<file path="src/rtl/lcd_sequencer_pkg.sv">
// Shared constants for the LCD front-end sequencer: engine commands, FSM states
// and the power-up wait computation.
package lcd_sequencer_pkg;

    localparam logic [10:0] CMD_FUNC_SET   = 11'h038;
    localparam logic [10:0] CMD_DISPLAY_ON = 11'h00C;
    localparam logic [10:0] CMD_CLEAR      = 11'h001;
    localparam logic [10:0] CMD_ENTRY_MODE = 11'h006;
    localparam logic [10:0] CMD_WRITE_DATA = 11'h200;
    localparam logic [1:0]  INIT_LAST      = 2'd3;

    typedef enum logic [2:0] {
        ST_PWRUP,
        ST_INIT_ISSUE,
        ST_INIT_WAIT,
        ST_IDLE,
        ST_GRANT,
        ST_RUN
    } state_t;

    function automatic logic [10:0] init_cmd(input logic [1:0] idx);
        logic [10:0] cmd;
        case (idx)
            2'd0:    cmd = CMD_FUNC_SET;
            2'd1:    cmd = CMD_DISPLAY_ON;
            2'd2:    cmd = CMD_CLEAR;
            default: cmd = CMD_ENTRY_MODE;
        endcase
        return cmd;
    endfunction

    // 15 ms of clock cycles, rounded up, never less than one cycle.
    function automatic int pwr_tact(input int clock_hz);
        longint t;
        t = (longint'(clock_hz) * 15 + 999) / 1000;
        return (t < 1) ? 1 : int'(t);
    endfunction

endpackage

</file>
<file path="src/rtl/lcd_sequencer_rr_arbiter.sv">
// Combinational round-robin pick: first asserted request at or after the pointer,
// returned both one-hot and as an index.
module lcd_sequencer_rr_arbiter #(
    parameter int N_REQ = 2
) (
    input  logic [N_REQ-1:0]         req,
    input  logic [$clog2(N_REQ)-1:0] ptr,
    output logic [N_REQ-1:0]         grant,
    output logic [$clog2(N_REQ)-1:0] grant_idx
);

    logic found;

    always_comb begin
        grant     = '0;
        grant_idx = '0;
        found     = 1'b0;
        for (int i = 0; i < N_REQ; i++) begin
            if (!found && req[(int'(ptr) + i) % N_REQ]) begin
                found = 1'b1;
                grant[(int'(ptr) + i) % N_REQ] = 1'b1;
                grant_idx = ($clog2(N_REQ))'((int'(ptr) + i) % N_REQ);
            end
        end
    end

endmodule

</file>
<file path="src/rtl/lcd_sequencer.sv">
// LCD write-engine front end: power-up wait, init command list, then round-robin
// sharing of the engine between requesters, with a stall watchdog forcing re-init.
module lcd_sequencer
    import lcd_sequencer_pkg::*;
#(
    parameter int CLOCK     = 2614,
    parameter int WIDTH_MEM = 4,
    parameter int N_REQ     = 2,
    parameter int TIMEOUT   = 64
) (
    input  logic                       i_clk,
    input  logic                       i_rst_n,
    input  logic [N_REQ-1:0]           i_req,
    input  logic [N_REQ*WIDTH_MEM-1:0] i_addr_begin,
    input  logic [N_REQ*WIDTH_MEM-1:0] i_addr_end,
    input  logic                       i_done,
    output logic                       o_start,
    output logic [10:0]                o_command,
    output logic [WIDTH_MEM-1:0]       o_addr_begin,
    output logic [WIDTH_MEM-1:0]       o_addr_end,
    output logic [N_REQ-1:0]           o_grant,
    output logic [N_REQ-1:0]           o_done,
    output logic                       o_ready,
    output logic                       o_err
);

    localparam int PWR_TACT = pwr_tact(CLOCK);
    localparam int PC_W     = $clog2(PWR_TACT + 1);
    localparam int WD_W     = $clog2(TIMEOUT + 1);
    localparam int PW       = $clog2(N_REQ);

    state_t               state;
    logic [PC_W-1:0]      pwr_cnt;
    logic [WD_W-1:0]      wd_cnt;
    logic [1:0]           init_idx;
    logic [PW-1:0]        rr_ptr;
    logic [N_REQ-1:0]     arb_grant;
    logic [PW-1:0]        arb_idx;
    logic [WIDTH_MEM-1:0] win_begin;
    logic [WIDTH_MEM-1:0] win_end;
    logic                 wd_expired;

    lcd_sequencer_rr_arbiter #(.N_REQ(N_REQ)) u_arb (
        .req       (i_req),
        .ptr       (rr_ptr),
        .grant     (arb_grant),
        .grant_idx (arb_idx)
    );

    assign win_begin = i_addr_begin[arb_idx*WIDTH_MEM +: WIDTH_MEM];
    assign win_end   = i_addr_end[arb_idx*WIDTH_MEM +: WIDTH_MEM];

    // Engine handshake: o_start is a one-cycle strobe on which the engine latches
    // o_command/o_addr_*; i_done is its one-cycle completion strobe, honoured only
    // while a transaction is outstanding (INIT_WAIT/RUN). A coincident i_done
    // beats the watchdog, which fires TIMEOUT cycles after o_start.
    assign wd_expired = ((state == ST_INIT_WAIT) || (state == ST_RUN)) && !i_done
                        && (wd_cnt == WD_W'(TIMEOUT - 1));

    always_ff @(posedge i_clk or negedge i_rst_n) begin
        if (!i_rst_n) begin
            state        <= ST_PWRUP;
            pwr_cnt      <= '0;
            wd_cnt       <= '0;
            init_idx     <= '0;
            rr_ptr       <= '0;
            o_start      <= 1'b0;
            o_command    <= '0;
            o_addr_begin <= '0;
            o_addr_end   <= '0;
            o_grant      <= '0;
            o_done       <= '0;
            o_ready      <= 1'b0;
            o_err        <= 1'b0;
        end else begin
            o_start <= 1'b0;
            o_done  <= '0;
            o_err   <= 1'b0;
            case (state)
                ST_PWRUP: begin
                    if (pwr_cnt == PC_W'(PWR_TACT)) begin
                        pwr_cnt      <= '0;
                        o_command    <= init_cmd(init_idx);
                        o_addr_begin <= '0;
                        o_addr_end   <= '0;
                        o_start      <= 1'b1;
                        wd_cnt       <= '0;
                        state        <= ST_INIT_ISSUE;
                    end else begin
                        pwr_cnt <= pwr_cnt + 1'b1;
                    end
                end
                ST_INIT_ISSUE: begin
                    wd_cnt <= wd_cnt + 1'b1;
                    state  <= ST_INIT_WAIT;
                end
                ST_INIT_WAIT: begin
                    if (i_done) begin
                        if (init_idx == INIT_LAST) begin
                            init_idx <= '0;
                            o_ready  <= 1'b1;
                            state    <= ST_IDLE;
                        end else begin
                            init_idx  <= init_idx + 2'd1;
                            o_command <= init_cmd(init_idx + 2'd1);
                            o_start   <= 1'b1;
                            wd_cnt    <= '0;
                            state     <= ST_INIT_ISSUE;
                        end
                    end else begin
                        wd_cnt <= wd_cnt + 1'b1;
                    end
                end
                ST_IDLE: begin
                    if (|i_req) begin
                        o_grant      <= arb_grant;
                        o_addr_begin <= win_begin;
                        o_addr_end   <= win_end;
                        o_command    <= CMD_WRITE_DATA;
                        o_start      <= 1'b1;
                        wd_cnt       <= '0;
                        rr_ptr       <= (int'(arb_idx) == N_REQ - 1) ? '0 : arb_idx + 1'b1;
                        state        <= ST_GRANT;
                    end
                end
                ST_GRANT: begin
                    wd_cnt <= wd_cnt + 1'b1;
                    state  <= ST_RUN;
                end
                ST_RUN: begin
                    if (i_done) begin
                        o_done  <= o_grant;
                        o_grant <= '0;
                        state   <= ST_IDLE;
                    end else begin
                        wd_cnt <= wd_cnt + 1'b1;
                    end
                end
                default: state <= ST_PWRUP;
            endcase

            // Stalled engine: drop the transaction silently and redo the whole
            // power-up/init; held requests are picked up again afterwards.
            if (wd_expired) begin
                o_err    <= 1'b1;
                o_ready  <= 1'b0;
                o_grant  <= '0;
                init_idx <= '0;
                pwr_cnt  <= '0;
                state    <= ST_PWRUP;
            end
        end
    end

endmodule

</file>
<file path="config.mk">
export PLATFORM = asap7
export DESIGN_NAME = lcd_sequencer
export DESIGN_NICKNAME = d
export VERILOG_FILES = /design/src/rtl/lcd_sequencer_pkg.sv /design/src/rtl/lcd_sequencer_rr_arbiter.sv /design/src/rtl/lcd_sequencer.sv
export SDC_FILE = /design/constraint.sdc
export NUM_CORES = 1
export LEC_CHECK = 0
export ABC_AREA = 1
export BUFFER_PORTS_ARGS = -buffer_cell BUFx4_ASAP7_75t_R
export CORE_MARGIN = 1
export CORE_UTILIZATION = 35
export CORNER = BC
export CTS_CLUSTER_SIZE = 20
export DETAILED_ROUTE_END_ITERATION = 8
export MAX_ROUTING_LAYER = M5
export SYNTH_ARGS = -nofsm -noshare
export SYNTH_HDL_FRONTEND = slang
export SYNTH_SLANG_ARGS = --single-unit
</file>
<file path="constraint.sdc">
# times in ps, capacitances in fF
create_clock -name i_clk -period 180 [get_ports i_clk]
set_clock_uncertainty 10 [all_clocks]
set_input_delay 9 -clock i_clk [delete_from_list [all_inputs] [get_ports i_clk]]
set_output_delay 9 -clock i_clk [all_outputs]
set_load 2 [all_outputs]
</file>
==> Word level (Yosys, flattened, before mapping) <==
Cells that the tools add are included.
{ "word_totals": {"register_bits": 45, "input_bits": 21, "elab_cells": 140, "out_inout_bits": 26} }
{ "op_classes": {"n_eq_ne": 22, "order_cmp": 4, "n_reduce_logical": 29, "muxes": 63, "bitwise": 2, "n_shift": 2, "n_addsub": 5} }
{ "ops": {"columns": ["op", "n"], "rows": [
  ["11-bit two-way mux", 4],
  ["6-bit case mux with 3 select lines", 2],
  ["7-bit two-way mux", 5],
  ["7-bit case mux with 5 select lines", 1],
  ["11-bit case mux with 3 select lines", 1],
  ["2-bit two-way mux", 12],
  ["1-bit two-way mux", 20],
  ["6-bit two-way mux", 3],
  ["3-bit case mux with 6 select lines", 1],
  ["4-bit case mux with 2 select lines", 2],
  ["8-bit by 4-bit variable part select with 4-bit output", 2],
  ["3-bit two-way mux", 5],
  ["3-bit inequality test (second input constant)", 5],
  ["4-bit two-way mux", 3],
  ["2-bit inequality test (second input constant)", 5],
  ["5-bit AND reduction", 2],
  ["2-bit nonzero test", 5],
  ["3-bit AND reduction", 3],
  ["7-bit by 1-bit adder with 7-bit output (second input constant)", 1],
  ["7-bit by 6-bit == test with 1-bit output (second input constant)", 1],
  ["6-bit by 1-bit adder with 6-bit output (second input constant)", 1],
  ["2-bit == test (second input constant)", 3],
  ["3-bit by 2-bit == test with 1-bit output (second input constant)", 2],
  ["3-bit == test (second input constant)", 2],
  ["other kinds (24)", 36]
]} }

==> Logic depth before layout (Yosys ltp) <==
{ "depth": {"word_depth": 11, "mapped_depth": 9, "ltp_nobuf": 8} }

==> Cells and area by module <==
Synthesis repeated with hierarchy kept, for this count alone.
{ "unflattened": {"cells_unflattened": 294, "area_unflattened_um2": 39.308} }
{ "modules_own_cells": {"columns": ["mod", "n_inst", "cells_each", "area_per_inst_um2"], "rows": [
  ["lcd_sequencer", 1, 288, 38.827],
  ["lcd_sequencer_rr_arbiter", 1, 6, 0.481]
]} }

==> Least setup slack after synthesis <==
No wires, ideal clock.
{ "synth_timing": {"path_kind": "reg-to-reg", "start": "reg pwr_cnt[0]", "end": "reg o_command[1]", "period_less_slack_ps": 202.1, "slack_ps": -22.1, "arrival_time_ps": 177.2, "path_stages_with_launch": 8, "path_cell_list": "DFFASRHQNx1 AND2x2 NAND2x1 NOR2x1 AOI21x1 BUFx3 NAND3x1 NAND2x1"} }
{ "synth_via": {"elab_chain_len": 3} }
{ "synth_rtl": {"columns": ["item", "line", "source"], "rows": [
  ["start: declaration", "lcd_sequencer.sv:33", "logic [PC_W-1:0] pwr_cnt;"],
  ["start signal: assignment", "lcd_sequencer.sv:90", "pwr_cnt <= pwr_cnt + 1'b1;"],
  ["6-bit == test", "lcd_sequencer.sv:81", "if (pwr_cnt == PC_W'(PWR_TACT)) begin"],
  ["2-bit inequality test (no line)", null, null],
  ["5-bit AND reduction (no line)", null, null],
  ["end signal: assignment", "lcd_sequencer.sv:83", "o_command <= init_cmd(init_idx);"],
  ["end signal: assignment", "lcd_sequencer.sv:105", "o_command <= init_cmd(init_idx + 2'd1);"],
  ["end: declaration", "lcd_sequencer.sv:18", "output logic [10:0] o_command,"]
]} }
No other way between the ends.
A chain may end at the register's enable or synchronous reset.

==> Final worst setup path <==
{ "layout_timing": {"start": "reg state[1]", "end": "reg o_command[1]"} }
{ "layout_via": {"elab_chain_len": 3, "elab_cells_between_ends": 10, "classes_between": "6 x eq/ne; 1 x mux; 3 x reduce/logical"} }
{ "layout_rtl": {"columns": ["item", "line", "source"], "rows": [
  ["start: declaration", "lcd_sequencer.sv:32", "state_t state;"],
  ["start signal: assignment", "lcd_sequencer.sv:62", "state <= ST_PWRUP;"],
  ["start signal: assignment", "lcd_sequencer.sv:88", "state <= ST_INIT_ISSUE;"],
  ["start signal: assignment", "lcd_sequencer.sv:95", "state <= ST_INIT_WAIT;"],
  ["3-bit by 2-bit == test with 1-bit output / 3-bit zero test (equally long branches)", "lcd_sequencer.sv:79", "case (state)"],
  ["2-bit inequality test (no line) / 3-bit nonzero test (equally long branches)", null, null],
  ["5-bit AND reduction (no line)", null, null]
]} }
Parallel ways exist; a longest one is shown, timed or not.

==> impl_metrics.py <==
metrics = {
    "outcome": {
        "result_of_the_run": "complete, but fails checks",
        "failed_checks": "negative setup slack",
    },
    "cells_and_area": {
        "final-instance-count-excl-fill": 535,
        "antennaDiodeCount": 0,
        "mostFrequentLayoutCell": "INVx1_ASAP7_75t_R",
        "filler_cells_inserted": 584,
        "post_route_cells_drive_above_1_share": 0.420,
        "final_stage_net_count": 480,
        "fin_util": 0.518,
        "area_delta_synth_final_pct": 42.9,
        "most_frequent_cells_in_the_layout": "51 x INVx1_ASAP7_75t_R, 42 x BUFx4_ASAP7_75t_R, 41 x BUFx3_ASAP7_75t_R, 40 x DFFASRHQNx1_ASAP7_75t_R, 40 x TIEHIx1_ASAP7_75t_R",
    },
    "worst_setup_path": {
        "critical_path_launch_point_type": "flip-flop",
        "cp.arrival_ps": 209,
        "crit_fanout": 6,
        "cp_data_required_time_ps": 196,
        "worst_setup_path_end_kind": "flip-flop",
        "setup.worst_path.class": "reg -> reg",
    },
    "grt": {
        "via_count_of_the_first_global_routing_pass": 2834,
        "groute.usage.overall": 0.0763,
        "grt_pass1_wl_um": 1260,
        "grt_overflow": 0,
        "pin_count_of_the_biggest_net_entering_global_routing": 41,
    },
    "yosys": {
        "synthSimpleGateAreaFrac": 0.268,
        "yosys-top-cells-area": "DFFASRHQNx1_ASAP7_75t_R 39%, NAND2x1_ASAP7_75t_R 11%, OAI21x1_ASAP7_75t_R 9.2%",
        "synthesized_area_fraction_occupied_by_adder_cells": 0,
        "netlist.top_cell.by_area": "DFFASRHQNx1_ASAP7_75t_R",
        "syn-instance-count": 296,
        "share_of_the_synthesized_area_in_the_top_cell_type": 0.387,
        "synth_warnings": 1,
        "synth_comb_area_leader": "simple AND/OR/NAND/NOR gates",
        "number_of_synthesized_register_bits": 40,
        "synthesis.area_um2": 39.1,
        "synth_compound_gate_area_share": 0.204,
        "post_synth_xor_area_fraction": 0.0328,
        "yosysSeqAreaShare": 0.387,
        "syn-mean-instance-area_um2": 0.132,
        "ys_types": 32,
    },
    "cts": {
        "path_clk_slew_ps": 26,
        "cts_buffers": 5,
        "htree_num_levels": 2,
        "clock_sinks": 40,
        "cts_root_buffer": "BUFx2_ASAP7_75t_R",
        "clockBufferDepth": 2,
        "insertion_delay_ps": 39,
        "tritoncts": "done",
    },
    "sta": {
        "max-slew-margin-rel": 0.571,
        "fmax_mhz": 5170,
        "rsz0062_at_grt": "true",
        "timing_hold_violations_final": 0,
        "finalWorstSetupSlack_ps": -13.3,
        "finalWorstPathRequiredPeriod_ps": 193,
        "maxSlewViolCount": 0,
        "setup_viol": 35,
        "tightestPinTransition_ps": 137,
        "finalCritPeriodShare": 1.07,
    },
    "pwr": {
        "cellPowerDensity_nw_per_um2": 43000,
        "power.leakage_nw": 31.8,
        "vdd_drop_max_v": 0.0122,
    },
    "job": {
        "cap_violations": 0,
    },
    "floorplanning": {
        "std_cell_rows": 38,
        "io-pin-count": 47,
        "initial_utilization": 0.362,
        "die-width_um": 12.6,
        "core_region_area_um2": 108,
        "die-area_um2": 158,
        "die_h_um": 12.6,
    },
    "routing": {
        "initialDrtViolationCount": 69,
        "finalWirelength_um": 712,
        "routed-via-count": 2802,
        "drt.antenna.violating_nets": 0,
        "detailedRoute.firstPassIterationCount": 3,
        "vias_per_cell": 5.24,
        "routed_wire_length_per_instance_um": 1.33,
        "drcViolationCount": 0,
    },
    "placement": {
        "place.detailed.instances": 493,
        "numPortBuffers": 42,
        "gp_congestion": 0.555,
        "place_hpwl_um": 543,
    },
    "worst_hold_path": {
        "timing.hold.worst.class": "in -> async",
    },
}
[per-layer routing]
layer / up-vias / part of all wire / routed length (um) / global-route usage
M1: 1184 / - / - / -
M2: 1488 / 0.41 / 294 / 0.133
M3: 91 / 0.50 / 353 / 0.115
M4: 39 / 0.042 / 30 / 0.0141
M5: 0 / 0.048 / 34 / 0.0249
M6: 0 / 0 / 0 / -
M7: - / 0 / 0 / -
[flip-flops by register name (all words and copies together), names as in the netlist]
register      flops
o_start           1
o_ready           1
init_idx          2
o_grant           2
rr_ptr            1
state             3
pwr_cnt           6
o_addr_begin      4
o_done            2
o_addr_end        4
wd_cnt            7
o_err             1
o_command         6
[final timing paths]
check	slack [ps]	cells after the start	startpoint	to
max	-13	9	state[1]	o_command[1]
min in group i_clk	4	5	i_addr_begin[0]	o_addr_begin[0]
min reg2reg	28	1	o_command[0]	o_command[0]
max in group asynchronous	123	3	i_rst_n	rr_ptr
max reg2reg	-13	9	state[1]	o_command[1]
min	3	3	i_rst_n	wd_cnt[3]
[critical path, cell delays in order, from the launching register on]
cell                     delay (ps)
DFFASRHQNx1_ASAP7_75t_R          58
INVx6_ASAP7_75t_R                15
BUFx6f_ASAP7_75t_R               15
NAND3x2_ASAP7_75t_R               8
NOR2x2_ASAP7_75t_R                9
AOI21x1_ASAP7_75t_R              14
NAND2x2_ASAP7_75t_R              16
BUFx6f_ASAP7_75t_R               17
NAND2x1_ASAP7_75t_R               8
NAND2x1_ASAP7_75t_R               8
[area by class of cell]
type                       count  area [um2]  area share
clock buffer                   7       0.671      0.0120
tie                           44        1.92      0.0344
multi-input combinational    181        21.0       0.375
inverter                      60        2.87      0.0513
sequential                    40        15.2       0.271
tap                           76        2.22      0.0396
timing repair buffer         127        12.1       0.216
[cell usage after synthesis]
| library cell | count |
|---|---|
| AND2x2_ASAP7_75t_R | 6 |
| AND3x1_ASAP7_75t_R | 2 |
| AO21x1_ASAP7_75t_R | 8 |
| AO22x1_ASAP7_75t_R | 1 |
| AOI21x1_ASAP7_75t_R | 9 |
| AOI221x1_ASAP7_75t_R | 1 |
| BUFx2_ASAP7_75t_R | 7 |
| BUFx3_ASAP7_75t_R | 2 |
| BUFx4f_ASAP7_75t_R | 1 |
| BUFx5_ASAP7_75t_R | 1 |
| BUFx6f_ASAP7_75t_R | 3 |
| DFFASRHQNx1_ASAP7_75t_R | 40 |
| INVx1_ASAP7_75t_R | 56 |
| INVx2_ASAP7_75t_R | 1 |
| INVx3_ASAP7_75t_R | 1 |
| INVx4_ASAP7_75t_R | 1 |
| INVx5_ASAP7_75t_R | 1 |
| NAND2x1_ASAP7_75t_R | 47 |
| NAND2x2_ASAP7_75t_R | 5 |
| NAND3x1_ASAP7_75t_R | 6 |
| NAND3x2_ASAP7_75t_R | 2 |
| NOR2x1_ASAP7_75t_R | 29 |
| NOR2x2_ASAP7_75t_R | 2 |
| NOR3x1_ASAP7_75t_R | 3 |
| OA21x2_ASAP7_75t_R | 11 |
| OAI21x1_ASAP7_75t_R | 31 |
| OAI22x1_ASAP7_75t_R | 8 |
| OR4x1_ASAP7_75t_R | 1 |
| TIEHIx1_ASAP7_75t_R | 1 |
| TIELOx1_ASAP7_75t_R | 1 |
| XNOR2x2_ASAP7_75t_R | 1 |
| XOR2x2_ASAP7_75t_R | 7 |
[cells by family after synthesis]
group / Yosys count
AO/OA/AOI/OAI: 69
XOR/XNOR: 8
buffers and inverters: 74
flip-flops: 40
other: 2
AND/OR/NAND/NOR: 103
[where the power goes]
part / switching [mW] / internal [mW]
clock: 0.107 / 0.0822
combinational: 0.838 / 0.791
sequential: 0.0913 / 0.499
total: 1.04 / 1.37
[stage by stage]
| stage | worst slack (ps) | total power [mW] | cell area, um2 | hold slack [ps] | TNS (ps) |
|---|---|---|---|---|---|
| 5_1_grt | -20.2 | 2.51 | 55.9 | 1.47 | -563 |
| 3_3_place_gp | -13.0 | 2.15 | 51.9 | 13.5 | -314 |
| 2_1_floorplan | -21.2 | 1.70 | 41.6 | -17.9 | -428 |
| 3_5_place_dp | -15.6 | 2.16 | 51.9 | 13.9 | -375 |
| 6_report | -13.3 | 2.41 | 55.9 | 2.85 | -335 |
| 4_1_cts | -14.2 | 2.40 | 55.5 | 2.76 | -314 |
[repair_timing]
item	4_1_cts	5_1_grt
cloned	2	1
endpoints found under the hold margin	49	0
hold buffers	29	0
pin swaps	13	13
setup buffers	2	1
endpoints found under the setup margin	36	37
gates resized for setup	13	6
Note: power is estimated with default switching activity, not from simulation.
